**src/rtl/elastic_buffer.sv**
```systemverilog
// DEPTH-entry valid/ready elastic buffer with flush and occupancy/high-water status.
// Latency: 1 cycle from accepted beat to out_valid when empty; one beat per cycle sustained.
// Backpressure: in_ready depends only on registered occupancy and flush, never on out_ready.
module elastic_buffer #(
    parameter int WIDTH = 32,
    parameter int DEPTH = 4,
    parameter int CW    = $clog2(DEPTH + 1)
) (
    input  logic             clk,
    input  logic             rst_n,
    input  logic             flush,
    input  logic             in_valid,
    output logic             in_ready,
    input  logic [WIDTH-1:0] in_data,
    output logic             out_valid,
    input  logic             out_ready,
    output logic [WIDTH-1:0] out_data,
    output logic [CW-1:0]    count,
    output logic [CW-1:0]    hwm
);

    localparam int AW = $clog2(DEPTH);
    localparam logic [CW-1:0] FULL = CW'(DEPTH);

    logic [WIDTH-1:0] mem_q [DEPTH];
    logic [AW-1:0]    wr_ptr_q, wr_ptr_d;
    logic [AW-1:0]    rd_ptr_q, rd_ptr_d;
    logic [CW-1:0]    count_q, count_d;
    logic [CW-1:0]    hwm_q, hwm_d;
    logic             push, pop;

    assign in_ready  = (count_q != FULL) & ~flush;
    assign out_valid = (count_q != '0) & ~flush;
    assign out_data  = mem_q[rd_ptr_q];
    assign count     = count_q;
    assign hwm       = hwm_q;

    assign push = in_valid & in_ready;
    assign pop  = out_valid & out_ready;

    always_comb begin
        wr_ptr_d = wr_ptr_q;
        rd_ptr_d = rd_ptr_q;
        count_d  = count_q;
        hwm_d    = hwm_q;
        if (flush) begin
            wr_ptr_d = '0;
            rd_ptr_d = '0;
            count_d  = '0;
            hwm_d    = '0;
        end else begin
            if (push) wr_ptr_d = wr_ptr_q + AW'(1);
            if (pop)  rd_ptr_d = rd_ptr_q + AW'(1);
            case ({push, pop})
                2'b10:   count_d = count_q + CW'(1);
                2'b01:   count_d = count_q - CW'(1);
                default: count_d = count_q;
            endcase
            hwm_d = (count_d > hwm_q) ? count_d : hwm_q;
        end
    end

    always_ff @(posedge clk or negedge rst_n) begin
        if (!rst_n) begin
            wr_ptr_q <= '0;
            rd_ptr_q <= '0;
            count_q  <= '0;
            hwm_q    <= '0;
        end else begin
            wr_ptr_q <= wr_ptr_d;
            rd_ptr_q <= rd_ptr_d;
            count_q  <= count_d;
            hwm_q    <= hwm_d;
        end
    end

    // Flush leaves storage alone; only the pointers and counters are cleared.
    always_ff @(posedge clk or negedge rst_n) begin
        if (!rst_n) begin
            for (int i = 0; i < DEPTH; i++) mem_q[i] <= '0;
        end else if (push) begin
            mem_q[wr_ptr_q] <= in_data;
        end
    end

endmodule

```
**config.mk**
```make
export PLATFORM = ihp-sg13g2
export DESIGN_NAME = elastic_buffer
export DESIGN_NICKNAME = d
export VERILOG_FILES = /design/src/rtl/elastic_buffer.sv
export SDC_FILE = /design/constraint.sdc
export NUM_CORES = 1
export LEC_CHECK = 0
export BUFFER_PORTS_ARGS = -buffer_cell sg13g2_buf_2
export CORE_MARGIN = 30
export CORE_UTILIZATION = 35
export CTS_BUF_LIST = sg13g2_buf_8
export DETAILED_ROUTE_END_ITERATION = 10
export PLACE_DENSITY = 0.54
export SKIP_CTS_REPAIR_TIMING = 1
export SYNTH_ARGS = -nofsm -noshare
export SYNTH_HDL_FRONTEND = slang
export SYNTH_SLANG_ARGS = --single-unit
```
**constraint.sdc**
```tcl
create_clock -name clk -period 1.65 [get_ports clk]
set_clock_uncertainty 0.2 [all_clocks]
set_input_delay 0.165 -clock clk [delete_from_list [all_inputs] [get_ports clk]]
set_output_delay 0.165 -clock clk [all_outputs]
set_load 0.005 [all_outputs]
```
# == After elaboration in Yosys (flattened, before gate mapping) ==
# Index checks and enable logic that the tools add are counted.
# W data, S select, Z words.
# word_totals
wordCells,46
output_inout_bits,40
register_bits,138
input_bits,37
# op_classes
n_lt_le_gt_ge,4
bitwise,7
addsub,4
n_eq_ne,3
mux,15
reduce_logical,5
# ops
cell,n
$bwmux W128,1
$mux W32,3
$bmux W32 S2,1
$demux W32 S2,1
$mux W3,4
$mux W2,4
$ge A3 B3 Y1 const B,2
$not A2 Y3,2
$pmux W3 S2,1
$reduce_bool A2 Y1,3
$add A2 B1 Y2 const B,2
$and A1 B1 Y1,4
$add A3 B1 Y3 const B,1
$gt A3 B3 Y1,1
$lt A3 B1 Y1 const B,1
$ne A3 B3 Y1 const B,1
$reduce_bool A3 Y1,1
$sub A3 B1 Y3 const B,1
$eq A2 B1 Y1 const B,1
$eq A2 B2 Y1 const B,1
$logic_and A1 B1 Y1,1
$not A1 Y1,1

# == Logic depth before layout (Yosys ltp) ==
# Gate-level depths: netlist of the first run.
# logic_depth
depth_word,9
ltp_mapped,8
depth_no_buf,5

# == Worst setup path after synthesis of the first run ==
# Ideal clock, no wire load.
# synth_timing
path_kind,flip-flop to flip-flop
from,reg count_q[0] (netlist: count[0])
to,reg mem_q[10] (netlist bit)
synth_period_minus_slack_ps,1337
path_slack_ps,313
path_stages_with_launch,9
setup_time_ps,118
arrival_ps,1020
required_ps,1332
n_path_buf,3
cell_sequence,dfrbpq_1 buf_16 nor2_2 a21oi_2 nand3_1 or2_1 buf_8 buf_16 mux2_1
# synth_between
elab_chain_cells,3
# synth_lines
item,line_no,rtl
"start, declared",28,"logic [CW-1:0] count_q, count_d;"
"start signal, assigned",72,count_q <= count_d;
$ne A3 B3 Y1,32,assign in_ready = (count_q != FULL) & ~flush;
$and A1 B1 Y1,32,
named net in_ready,13,"output logic in_ready,"
$and A1 B1 Y1,38,assign push = in_valid & in_ready;
"end signal, assigned by index",82,mem_q[wr_ptr_q] <= in_data;
"end, declared",25,logic [WIDTH-1:0] mem_q [DEPTH];
# The timed path passes the listed nets, and every way through them passes these cells.
# A chain may end at the register's enable or synchronous reset.

# == Final worst setup path of the first run ==
# layout_timing
from,reg rd_ptr_q[0]
to,out out_data[17]
# layout_between
elab_chain_cells,4
# layout_lines
item,line_no,rtl
"start, declared",27,"logic [AW-1:0] rd_ptr_q, rd_ptr_d;"
"start signal, assigned",71,rd_ptr_q <= rd_ptr_d;
$not A2 Y3 (not written as such),34,assign out_data = mem_q[rd_ptr_q];
$bmux W32 S2,34,
$mux W32 (not written as such) (2 in a row),34,
"end, declared",17,"output logic [WIDTH-1:0] out_data,"
# No other way between the ends. The select of a mux whose other input is x is not followed.

==> impl_metrics.csv, run 1 <==
group,metric,value,unit
setup_path,arrival,1.17,ns
timing,fmax,651.7,MHz
clock_network,path_clk_slew,0.02,ns
cells_and_area,diodes,0,
drt,via_per_inst,6.471,
floorplanning,die_area,58940,um2
global_route,grt_remaining_overflow,0,
drt,drc,0,
setup_path,cp_max_fo,7,
placement,dpl_cell_area,12420,um2
drt,num_vias,3986,
timing,fanout_violations,1,
drt,wl_per_cell,35.77,um
clock_network,cts_tree,"built",
cells_and_area,fin_util,0.4293,
global_route,grt_pass1_wl,33.21,mm
cells_and_area,drive_above_1_share,0.2581,
global_route,grt_max_degree,17,
global_route,grt_pass1_vias,4457,
timing,max-slew-margin-rel,0.8927,
synthesis,synthFlopType,"dfrbpq_1",
floorplanning,start_util,0.3533,
worst_hold_path,hold_path_class,"in -> reg",
setup_path,worstSetupEndpointType,"primary output",
setup_path,worst-endpoint-required,1.28,ns
synthesis,ys_types,33,
setup_path,criticalPathCategory,"reg -> out",
synthesis,ys_seq_area_frac,0.5782,
clock_network,cts_buffers,49,
clock_network,clock_latency,0.30,ns
placement,io_buffers,76,
timing,finalSetupViolations,0,
timing,fin_crit_sh,0.9299,
power,p_per_area,743.7,nW/um2
placement,dp_hpwl,16.01,mm
timing,drv_slew,0,
global_route,antenna_found_initial,0,
drt,routed_wl,22.03,mm
floorplanning,core,33090,um2
timing,rsz0062_at_grt,"no",
floorplanning,pin_count,77,
synthesis,synth.top_cell.area_share,0.5782,
synthesis,synth_area_per_cell,28.52,um2
global_route,grt_usage,0.05046,
timing,whs,0.05302,ns
status,violations,"fanout limit",
synthesis,synth.area.top_cells,"dfrbpq_1, mux2_1, mux4_1, buf_16, buf_4",
cells_and_area,syn_to_final_growth,21.51,%
run,drv_cap,0,
cells_and_area,final_area,14210,um2
cells_and_area,final_cell_mix,"dfrbpq_1, mux2_1, buf_2",
drt,ant_nets,0,
setup_path,reg2reg_depth,7,
power,p_leak,1294,nW
setup_path,startpoint_type,"flop",
timing,finalCriticalPeriod,1.534,ns
clock_network,cts.sinks,138,
synthesis,postSynthCellCount,410,
synthesis,synth_warnings,1,
status,status,"finished with violations",
clock_network,cts_root_buffer,"buf_8",
drt,firstDrtPassIters,4,
synthesis,syn-num-nets,447,
cells_and_area,layout_commonest_cell,"dfrbpq_1",
floorplanning,dieHeight,242.8,um
timing,tightest_slew,0.2690,ns
power,ir_worst_vdd,6.122,mV
floorplanning,die_width,242.8,um
cells_and_area,n_fill_cell,1901,
clock_network,htree_levels,5,
cells_and_area,nNetsFinal,645,
placement,place.gp.congestion,0.5051,
drt,drtIter0Drc,170,
floorplanning,core.rowCount,48,
power,finalPower,10.57,mW
synthesis,ys_seq_elements,138,
clock_network,cts_buffer_depth,3,
synthesis,synth_top_area_cell,"dfrbpq_1",
timing,hold_viol_final,0,
worst_hold_path,whs_path_depth,4,
synthesis,syn_area,11690,um2
floorplanning,nWellTaps,0,
==> per-layer routing <==
metal,track usage,wire length [um],share of wire
Metal4,0,59,0.0027
Metal3,0.09120,11010,0.50
Metal2,0.1124,10960,0.50
Metal5,0,0,0
==> worst max-delay path: stages (launching register included) <==
cell      delay, ns
dfrbpq_2       0.28
buf_8          0.15
buf_8          0.10
mux4_1         0.24
buf_2          0.09
==> stage by stage <==
step	instances	setup slack (ns)	TNS (ns)
5_1_grt	616	0.02356	0
3_5_place_dp	522	0.1895	0
3_3_place_gp	522	0.2261	0
4_1_cts	581	-0.08092	-0.7106
6_report	616	0.1156	0
2_1_floorplan	410	0.3126	0
==> power breakdown <==
group | switching, mW | total (mW) | internal [mW]
Sequential | 0.298 | 6.01 | 5.71
Clock | 1.08 | 3.26 | 2.19
Combinational | 0.425 | 1.30 | 0.872
==> final cells by class <==
type / count / area (um2) / share of cell area
Timing Repair Buffer: 178 / 1921 / 0.1352
Clock buffer: 49 / 1156 / 0.08135
Inverter: 9 / 48.99 / 0.003448
Sequential cell: 138 / 6762 / 0.4760
Multi-Input combinational cell: 232 / 4264 / 0.3001
Clock inverter: 10 / 54.43 / 0.003831
==> registers in the layout (all words and copies together), names as in the netlist <==
signal	count
mem_q	128
count	3
hwm	3
rd_ptr_q	2
wr_ptr_q	2
==> final timing paths <==
kind                                          from                 endpoint  slack [ns]
setup reg to reg                count[1]$_DFF_PN0_    mem_q[67]$_DFFE_PN0P_        0.18
min in group asynchronous                    rst_n    mem_q[22]$_DFFE_PN0P_        0.09
max in group asynchronous                    rst_n     mem_q[3]$_DFFE_PN0P_        0.77
hold / removal                            in_valid  wr_ptr_q[1]$_DFFE_PN0P_        0.05
hold reg to reg              mem_q[82]$_DFFE_PN0P_    mem_q[82]$_DFFE_PN0P_        0.11
setup / recovery           rd_ptr_q[0]$_DFFE_PN0P_             out_data[17]        0.12
==> cell families (layout without fill, tap and decap cells) <==
| group | after synthesis | after routing | share of synthesized area |
|---|---|---|---|
| buffers and inverters | 40 | 246 | 0.05711 |
| AND/OR/NAND/NOR | 44 | 44 | 0.03399 |
| XOR/XNOR | 3 | 3 | 0.003724 |
| AO/OA/AOI/OAI | 25 | 25 | 0.02358 |
| multiplexers | 160 | 160 | 0.3034 |
| flip-flops | 138 | 138 | 0.5782 |
==> Yosys cell counts, types with 5 or more instances <==
master    number
inv_1          9
a21oi_1        5
buf_16         7
nor2_1         8
buf_4          7
and2_1         6
buf_2          6
mux2_1       125
dfrbpq_1     138
mux4_1        32
o21ai_1        7
nand2_1        7
buf_1          7
No activity file was read; power rests on OpenSTA's default activity.
==> run 2: changes to the inputs <==
==> config.mk (replaced) <==
export PLATFORM = ihp-sg13g2
export DESIGN_NAME = elastic_buffer
export DESIGN_NICKNAME = d
export VERILOG_FILES = /design/src/rtl/elastic_buffer.sv
export SDC_FILE = /design/constraint.sdc
export NUM_CORES = 1
export LEC_CHECK = 0
export ABC_AREA = 1
export BUFFER_PORTS_ARGS = -buffer_cell sg13g2_buf_2
export CORE_MARGIN = 30
export CORE_UTILIZATION = 43
export CTS_BUF_LIST = sg13g2_buf_8
export DETAILED_ROUTE_END_ITERATION = 10
export PLACE_DENSITY = 0.64
export SYNTH_ARGS = -nofsm -noshare
export SYNTH_HDL_FRONTEND = slang
export SYNTH_SLANG_ARGS = --single-unit
==> impl_metrics.csv, run 2 <==
group,metric,value,unit
worst_hold_path,hold_path_class,"in -> reg",
drt,ant_nets,0,
synthesis,ys_seq_area_frac,0.5867,
timing,rsz0062_at_grt,"no",
cells_and_area,seq_area,6768,um2
global_route,grt_pass1_wl,38.09,mm
synthesis,yosys.area_share.simple,0.1603,
power,power_frac_comb,0.186,
drt,via_per_inst,6.026,
timing,drv_slew,0,
timing,tightest_slew,0.2470,ns
global_route,grt_usage,0.06392,
timing,timing.setup.tns,0,ns
power,p_leak,843.6,nW
clock_network,cts.sinks,138,
global_route,grt_pass1_vias,5815,
timing,whs,0.01456,ns
synthesis,syn-num-nets,748,
synthesis,synth_area_per_cell,16.21,um2
synthesis,synth.top_cell.area_share,0.5867,
clock_network,cts_buffer_depth,3,
synthesis,synth_top_area_cell,"dfrbpq_1",
setup_path,criticalPathCategory,"in -> reg",
power,seqPwrFrac,0.526,
cells_and_area,top_register,"mem_q",
power,finalPower,11.42,mW
synthesis,yosysMostFrequentCell,"nand2_1",
timing,fanout_violations,1,
drt,drc,0,
power,p_per_area,788.6,nW/um2
floorplanning,start_util,0.4344,
floorplanning,die_width,223.7,um
clock_network,cts_root_buffer,"buf_8",
status,status,"finished with violations",
status,violations,"fanout limit",
timing,fmax,639.3,MHz
synthesis,ys_types,21,
floorplanning,die_area,50040,um2
synthesis,synth_comb_area_leader,"compound AO/OA/AOI/OAI gates",
power,ir_worst_vdd,16.39,mV
global_route,grt_max_degree,17,
synthesis,synth-compound-area-share,0.1884,
global_route,grt_remaining_overflow,0,
setup_path,worst-endpoint-required,1.64,ns
drt,drtIter0Drc,293,
setup_path,worstSetupEndpointType,"flop",
synthesis,synthTopCellsByCount,"nand2_1, dfrbpq_1, o21ai_1, a21oi_1, inv_1",
setup_path,startpoint,"flush",
clock_network,cts_buffers,49,
synthesis,synth.area.top_cells,"dfrbpq_1, nand2_1, o21ai_1, a21oi_1, a22oi_1",
floorplanning,core,26530,um2
timing,fin_crit_sh,0.9480,
timing,hold_viol_final,0,
cells_and_area,drive_above_1_share,0.1998,
worst_hold_path,min_from,"out_ready",
timing,max-slew-margin-rel,0.9015,
cells_and_area,n_fill_cell,1488,
cells_and_area,diodes,0,
floorplanning,pin_count,77,
setup_path,cp_max_fo,8,
setup_path,r2r_start,"count[1]$_DFF_PN0_",
synthesis,muxShareOfSynthArea,0,
cells_and_area,multiInputGateArea,4042,um2
power,switchingPower,2.609,mW
synthesis,synthXorXnorAreaFrac,0.001260,
placement,dp_hpwl,17.83,mm
setup_path,arrival,1.55,ns
power,power.share.switching,0.2284,
drt,wl_per_cell,25.66,um
cells_and_area,layout_commonest_cell,"nand2_1",
floorplanning,nWellTaps,0,
synthesis,synthFlopType,"dfrbpq_1",
cells_and_area,nNetsFinal,965,
global_route,antenna_found_initial,0,
cells_and_area,syn_to_final_growth,25.68,%
timing,finalCriticalPeriod,1.564,ns
run,drv_cap,0,
clock_network,htree_levels,5,
drt,routed_wl,24.02,mm
synthesis,ys_seq_elements,138,
power,cell_internal_pwr,8.812,mW
placement,place.gp.congestion,0.5297,
synthesis,synth_warnings,1,
timing,finalSetupViolations,0,
clock_network,clock_latency,0.30,ns
clock_network,path_clk_slew,0.03,ns
cells_and_area,final_cell_mix,"nand2_1, dfrbpq_1, o21ai_1",
synthesis,syn_area,11520,um2
floorplanning,dieHeight,223.7,um
clock_network,cts_tree,"built",
drt,num_vias,5640,
drt,firstDrtPassIters,6,
power,pwr-share-clk,0.288,
placement,io_buffers,76,
synthesis,postSynthCellCount,711,
cells_and_area,largest_reg_flops,128,
floorplanning,core.rowCount,43,
setup_path,startpoint_type,"input port",
==> run 2: changes by cell type after synthesis, moves of 6 or more <==
cell | before | now
nand2_2 | 0 | 14
a21oi_1 | 5 | 70
buf_4 | 7 | 0
o21ai_1 | 7 | 131
buf_16 | 7 | 1
mux4_1 | 32 | 0
buf_1 | 7 | 30
buf_2 | 6 | 20
nand2_1 | 7 | 206
inv_1 | 9 | 44
mux2_1 | 125 | 0
a22oi_1 | 4 | 32
==> run 2: worst max-delay path: stages <==
cell           delay [ns]
dlygate4sd3_1        0.36
buf_4                0.12
inv_16               0.04
nand3_1              0.21
inv_4                0.06
nand3_1              0.11
nand3_1              0.07
nand2_2              0.07
a21oi_1              0.15
nand3_1              0.14
nand2_2              0.05
==> run 2: final cells by class <==
| cell class | instances | share of cell area |
|---|---|---|
| clock buffer | 49 | 0.07980 |
| clock inverter | 10 | 0.003758 |
| inverter | 46 | 0.01992 |
| multi-input combinational | 476 | 0.2791 |
| sequential | 138 | 0.4673 |
| timing repair buffer | 217 | 0.1501 |
==> run 2: stage by stage <==
stage               worst slack [ns]  instances    util  area (um2)
CTS                         0.002444        931  0.5425       14390
global route                0.003167        936  0.5460       14480
finish                       0.08575        936  0.5460       14480
global placement              0.1293        837  0.4746       12590
detailed placement           0.06408        837  0.4746       12590
floorplan                     0.2786        711       -       11520
==> run 2: metal layers <==
layer	routed length (um)	vias up	global-route usage
Metal2	12650	2607	0.1567
Metal5	0	-	0
Metal4	501	0	0.0005138
Metal3	10870	112	0.1040
Metal1	-	2921	-
==> run 2: worst paths after layout <==
path / slack [ns] / cells past startpoint / end
setup / recovery: 0.09 / 11 / hwm[1]$_DFFE_PN0P_
hold / removal: 0.01 / 4 / rd_ptr_q[0]$_DFFE_PN0P_
setup reg to reg: 0.15 / 8 / mem_q[79]$_DFFE_PN0P_
hold reg to reg: 0.09 / 2 / mem_q[39]$_DFFE_PN0P_
max in group asynchronous: 0.42 / 4 / mem_q[41]$_DFFE_PN0P_
min in group asynchronous: 0.28 / 2 / hwm[2]$_DFFE_PN0P_
==> run 2: repair_timing <==
action	CTS	global route
hold buffers	35	0
pin swaps	0	2
gates resized for setup	9	17
gates cloned	0	0
hold endpoints to repair	136	0
setup buffers	0	5
setup endpoints to repair	16	120
==> run 2: logic make-up (layout without fill, tap and decap cells) <==
family          count (synthesis)  count (layout)
simple gates                  242             242
compound gates                233             233
flops                         138             138
buf+inv                        97             322
xor+xnor                        1               1
==> run 2: power groups by stage <==
stage / clock [mW] / sequential [mW] / combinational (mW)
4_1_cts: 3.32 / 6.00 / 2.14
5_1_grt: 3.48 / 6.07 / 2.42
3_3_place_gp: 0 / 6.01 / 2.02
6_report: 3.29 / 6.00 / 2.12
3_5_place_dp: 0 / 6.03 / 2.07
2_1_floorplan: 0 / 5.92 / 1.16
==> run 3: changes to the inputs <==
--- a/config.mk
+++ b/config.mk
@@ -7,11 +7,13 @@
 export LEC_CHECK = 0
 export ABC_AREA = 1
 export BUFFER_PORTS_ARGS = -buffer_cell sg13g2_buf_2
+export CAP_MARGIN = 40
 export CORE_MARGIN = 30
 export CORE_UTILIZATION = 43
 export CTS_BUF_LIST = sg13g2_buf_8
 export DETAILED_ROUTE_END_ITERATION = 10
 export PLACE_DENSITY = 0.64
+export REMOVE_ABC_BUFFERS = 1
 export SYNTH_ARGS = -nofsm -noshare
 export SYNTH_HDL_FRONTEND = slang
 export SYNTH_SLANG_ARGS = --single-unit
==> impl_metrics.csv, run 3 (synthesis gave the netlist of run 2 again) <==
group,metric,value,unit
status,status,"finished with violations",
status,violations,"fanout limit",
drt,via_per_inst,6.129,
worst_hold_path,hold_end,"rd_ptr_q[1]$_DFFE_PN0P_",
timing,finalWorstSetupSlack,0.06942,ns
global_route,grt_usage,0.06471,
setup_path,reg2reg_depth,13,
global_route,grt_busiest_layer,"Metal2",
clock_network,cts.sinks,138,
floorplanning,die_width,223.7,um
floorplanning,start_util,0.4344,
clock_network,cts_buffers,49,
floorplanning,pin_count,77,
setup_path,criticalPathCategory,"in -> reg",
drt,routed_wl,24.58,mm
cells_and_area,largest_reg_flops,128,
cells_and_area,drive_above_1_share,0.2034,
cells_and_area,top_register,"mem_q",
timing,fin_crit_sh,0.9579,
timing,finalCriticalPeriod,1.581,ns
power,ir_worst_vdd,9.003,mV
global_route,use_metal4,0,
clock_network,cts_tree,"built",
global_route,use_metal3,0.1056,
drt,ant_nets,0,
floorplanning,dieHeight,223.7,um
setup_path,worst-endpoint-required,1.64,ns
timing,hold_viol_final,0,
cells_and_area,final_cell_mix,"nand2_1, dfrbpq_1, o21ai_1",
timing,fmax,632.7,MHz
cells_and_area,multiInputGateArea,4041,um2
cells_and_area,n_fill_cell,1486,
floorplanning,core,26530,um2
worst_hold_path,whs_path_depth,5,
clock_network,cts_root_buffer,"buf_8",
drt,firstDrtPassIters,5,
drt,wl_metal4,499,um
placement,place.gp.congestion,0.5237,
setup_path,r2r_start,"count[2]$_DFF_PN0_",
placement,dp_hpwl,18.31,mm
cells_and_area,syn_to_final_growth,26.04,%
timing,drv_slew,0,
drt,num_vias,5755,
worst_hold_path,hold_path_class,"in -> reg",
drt,drc,0,
drt,wl_metal2,13.06,mm
floorplanning,die_area,50040,um2
cells_and_area,final_cells,939,
cells_and_area,diodes,0,
cells_and_area,seq_area,6766,um2
power,p_per_area,787.0,nW/um2
clock_network,htree_levels,5,
setup_path,cp_max_fo,8,
clock_network,path_clk_slew,0.02,ns
run,drv_cap,0,
drt,wl_per_cell,26.17,um
timing,fanout_violations,1,
placement,io_buffers,76,
global_route,use_metal2,0.1588,
global_route,grt_max_degree,17,
clock_network,cts_buffer_depth,3,
timing,timing.setup.tns,0,ns
cells_and_area,nNetsFinal,968,
placement,placed_cells,844,
timing,tightest_slew,0.2479,ns
cells_and_area,layout_commonest_cell,"nand2_1",
setup_path,worstSetupEndpointType,"flop",
placement,place_ws,0.08985,ns
drt,drtIter0Drc,262,
drt,wl_metal3,11.00,mm
global_route,grt_pass1_vias,5910,
setup_path,arrival,1.57,ns
setup_path,regToRegSetupSlack,0.11,ns
setup_path,r2r-end,"hwm[1]$_DFFE_PN0P_",
power,p_leak,845.5,nW
global_route,antenna_found_initial,0,
timing,max-slew-margin-rel,0.9011,
global_route,grt_remaining_overflow,0,
floorplanning,nWellTaps,0,
setup_path,startpoint_type,"input port",
floorplanning,core.rowCount,43,
clock_network,clock_latency,0.30,ns
worst_hold_path,min_from,"out_ready",
timing,finalSetupViolations,0,
global_route,grt_pass1_wl,38.63,mm
[run 3: cell types whose count changed in the layout (fill, tap and decap cells not counted), sizes merged]
cell / before / now
buf: 231 / 234
[run 3: what timing repair did]
item                                    in CTS  in global routing
hold buffers                                35                  0
cloned                                       0                  0
setup buffers                                0                  1
gates resized for setup                      4                 26
pin swaps                                    0                  3
endpoints found under the setup margin      16                 49
hold endpoints to repair                   138                  0
[run 3: area by class of cell]
class / instances / area share
sequential: 138 / 0.4658
multi-input combinational: 476 / 0.2782
clock buffer: 49 / 0.07957
timing repair buffer: 220 / 0.1525
inverter: 46 / 0.02011
clock inverter: 10 / 0.003748
[run 3: report_power, final]
part | total, mW | switching [mW] | internal (mW)
logic | 2.15 | 1.20 | 0.944
registers | 6.01 | 0.318 | 5.69
clock network | 3.28 | 1.09 | 2.19
total | 11.4 | 2.61 | 8.82
[run 3: worst max-delay path by stage]
stage	start	endpoint	slack [ns]
2_1_floorplan	count[1]$_DFF_PN0_	mem_q[32]$_DFFE_PN0P_	-0.71
3_3_place_gp	flush	hwm[1]$_DFFE_PN0P_	0.18
3_5_place_dp	count[1]$_DFF_PN0_	mem_q[97]$_DFFE_PN0P_	0.09
4_1_cts	rd_ptr_q[0]$_DFFE_PN0P_	out_data[28]	0.007
5_1_grt	rd_ptr_q[0]$_DFFE_PN0P_	out_data[3]	-0.006
6_report	flush	hwm[1]$_DFFE_PN0P_	0.07
[run 3: per-stage QoR]
step                      utilization  hold WS, ns  cell area, um2  power (mW)
final                          0.5475      0.02307           14520       11.43
after global routing           0.5475      0.01738           14520       11.99
after CTS                      0.5445     0.007200           14440       11.47
after detailed placement       0.4770      0.08042           12650       8.112
after global placement         0.4770      0.07698           12650       8.050
after floorplan                     -      0.01772           11080       7.034
[run 3: metal layers]
metal   vias to the layer above  share of wire
Metal1                     2928              -
Metal2                     2708           0.53
Metal3                      117           0.45
Metal4                        2          0.020
Metal5                        -        0.00081
[run 3: critical path, cell delays in order]
cell and delay [ns]:
dlygate4sd3_1 0.36, buf_4 0.12, inv_16 0.04, nand3_1 0.20, inv_4 0.07, nand3_1 0.10, nand3_1 0.08, nand2_2 0.09
nor2_1 0.09, nor2_2 0.05, nand2_2 0.05, nand2_2 0.07, nand2_2 0.04, nand2_2 0.04
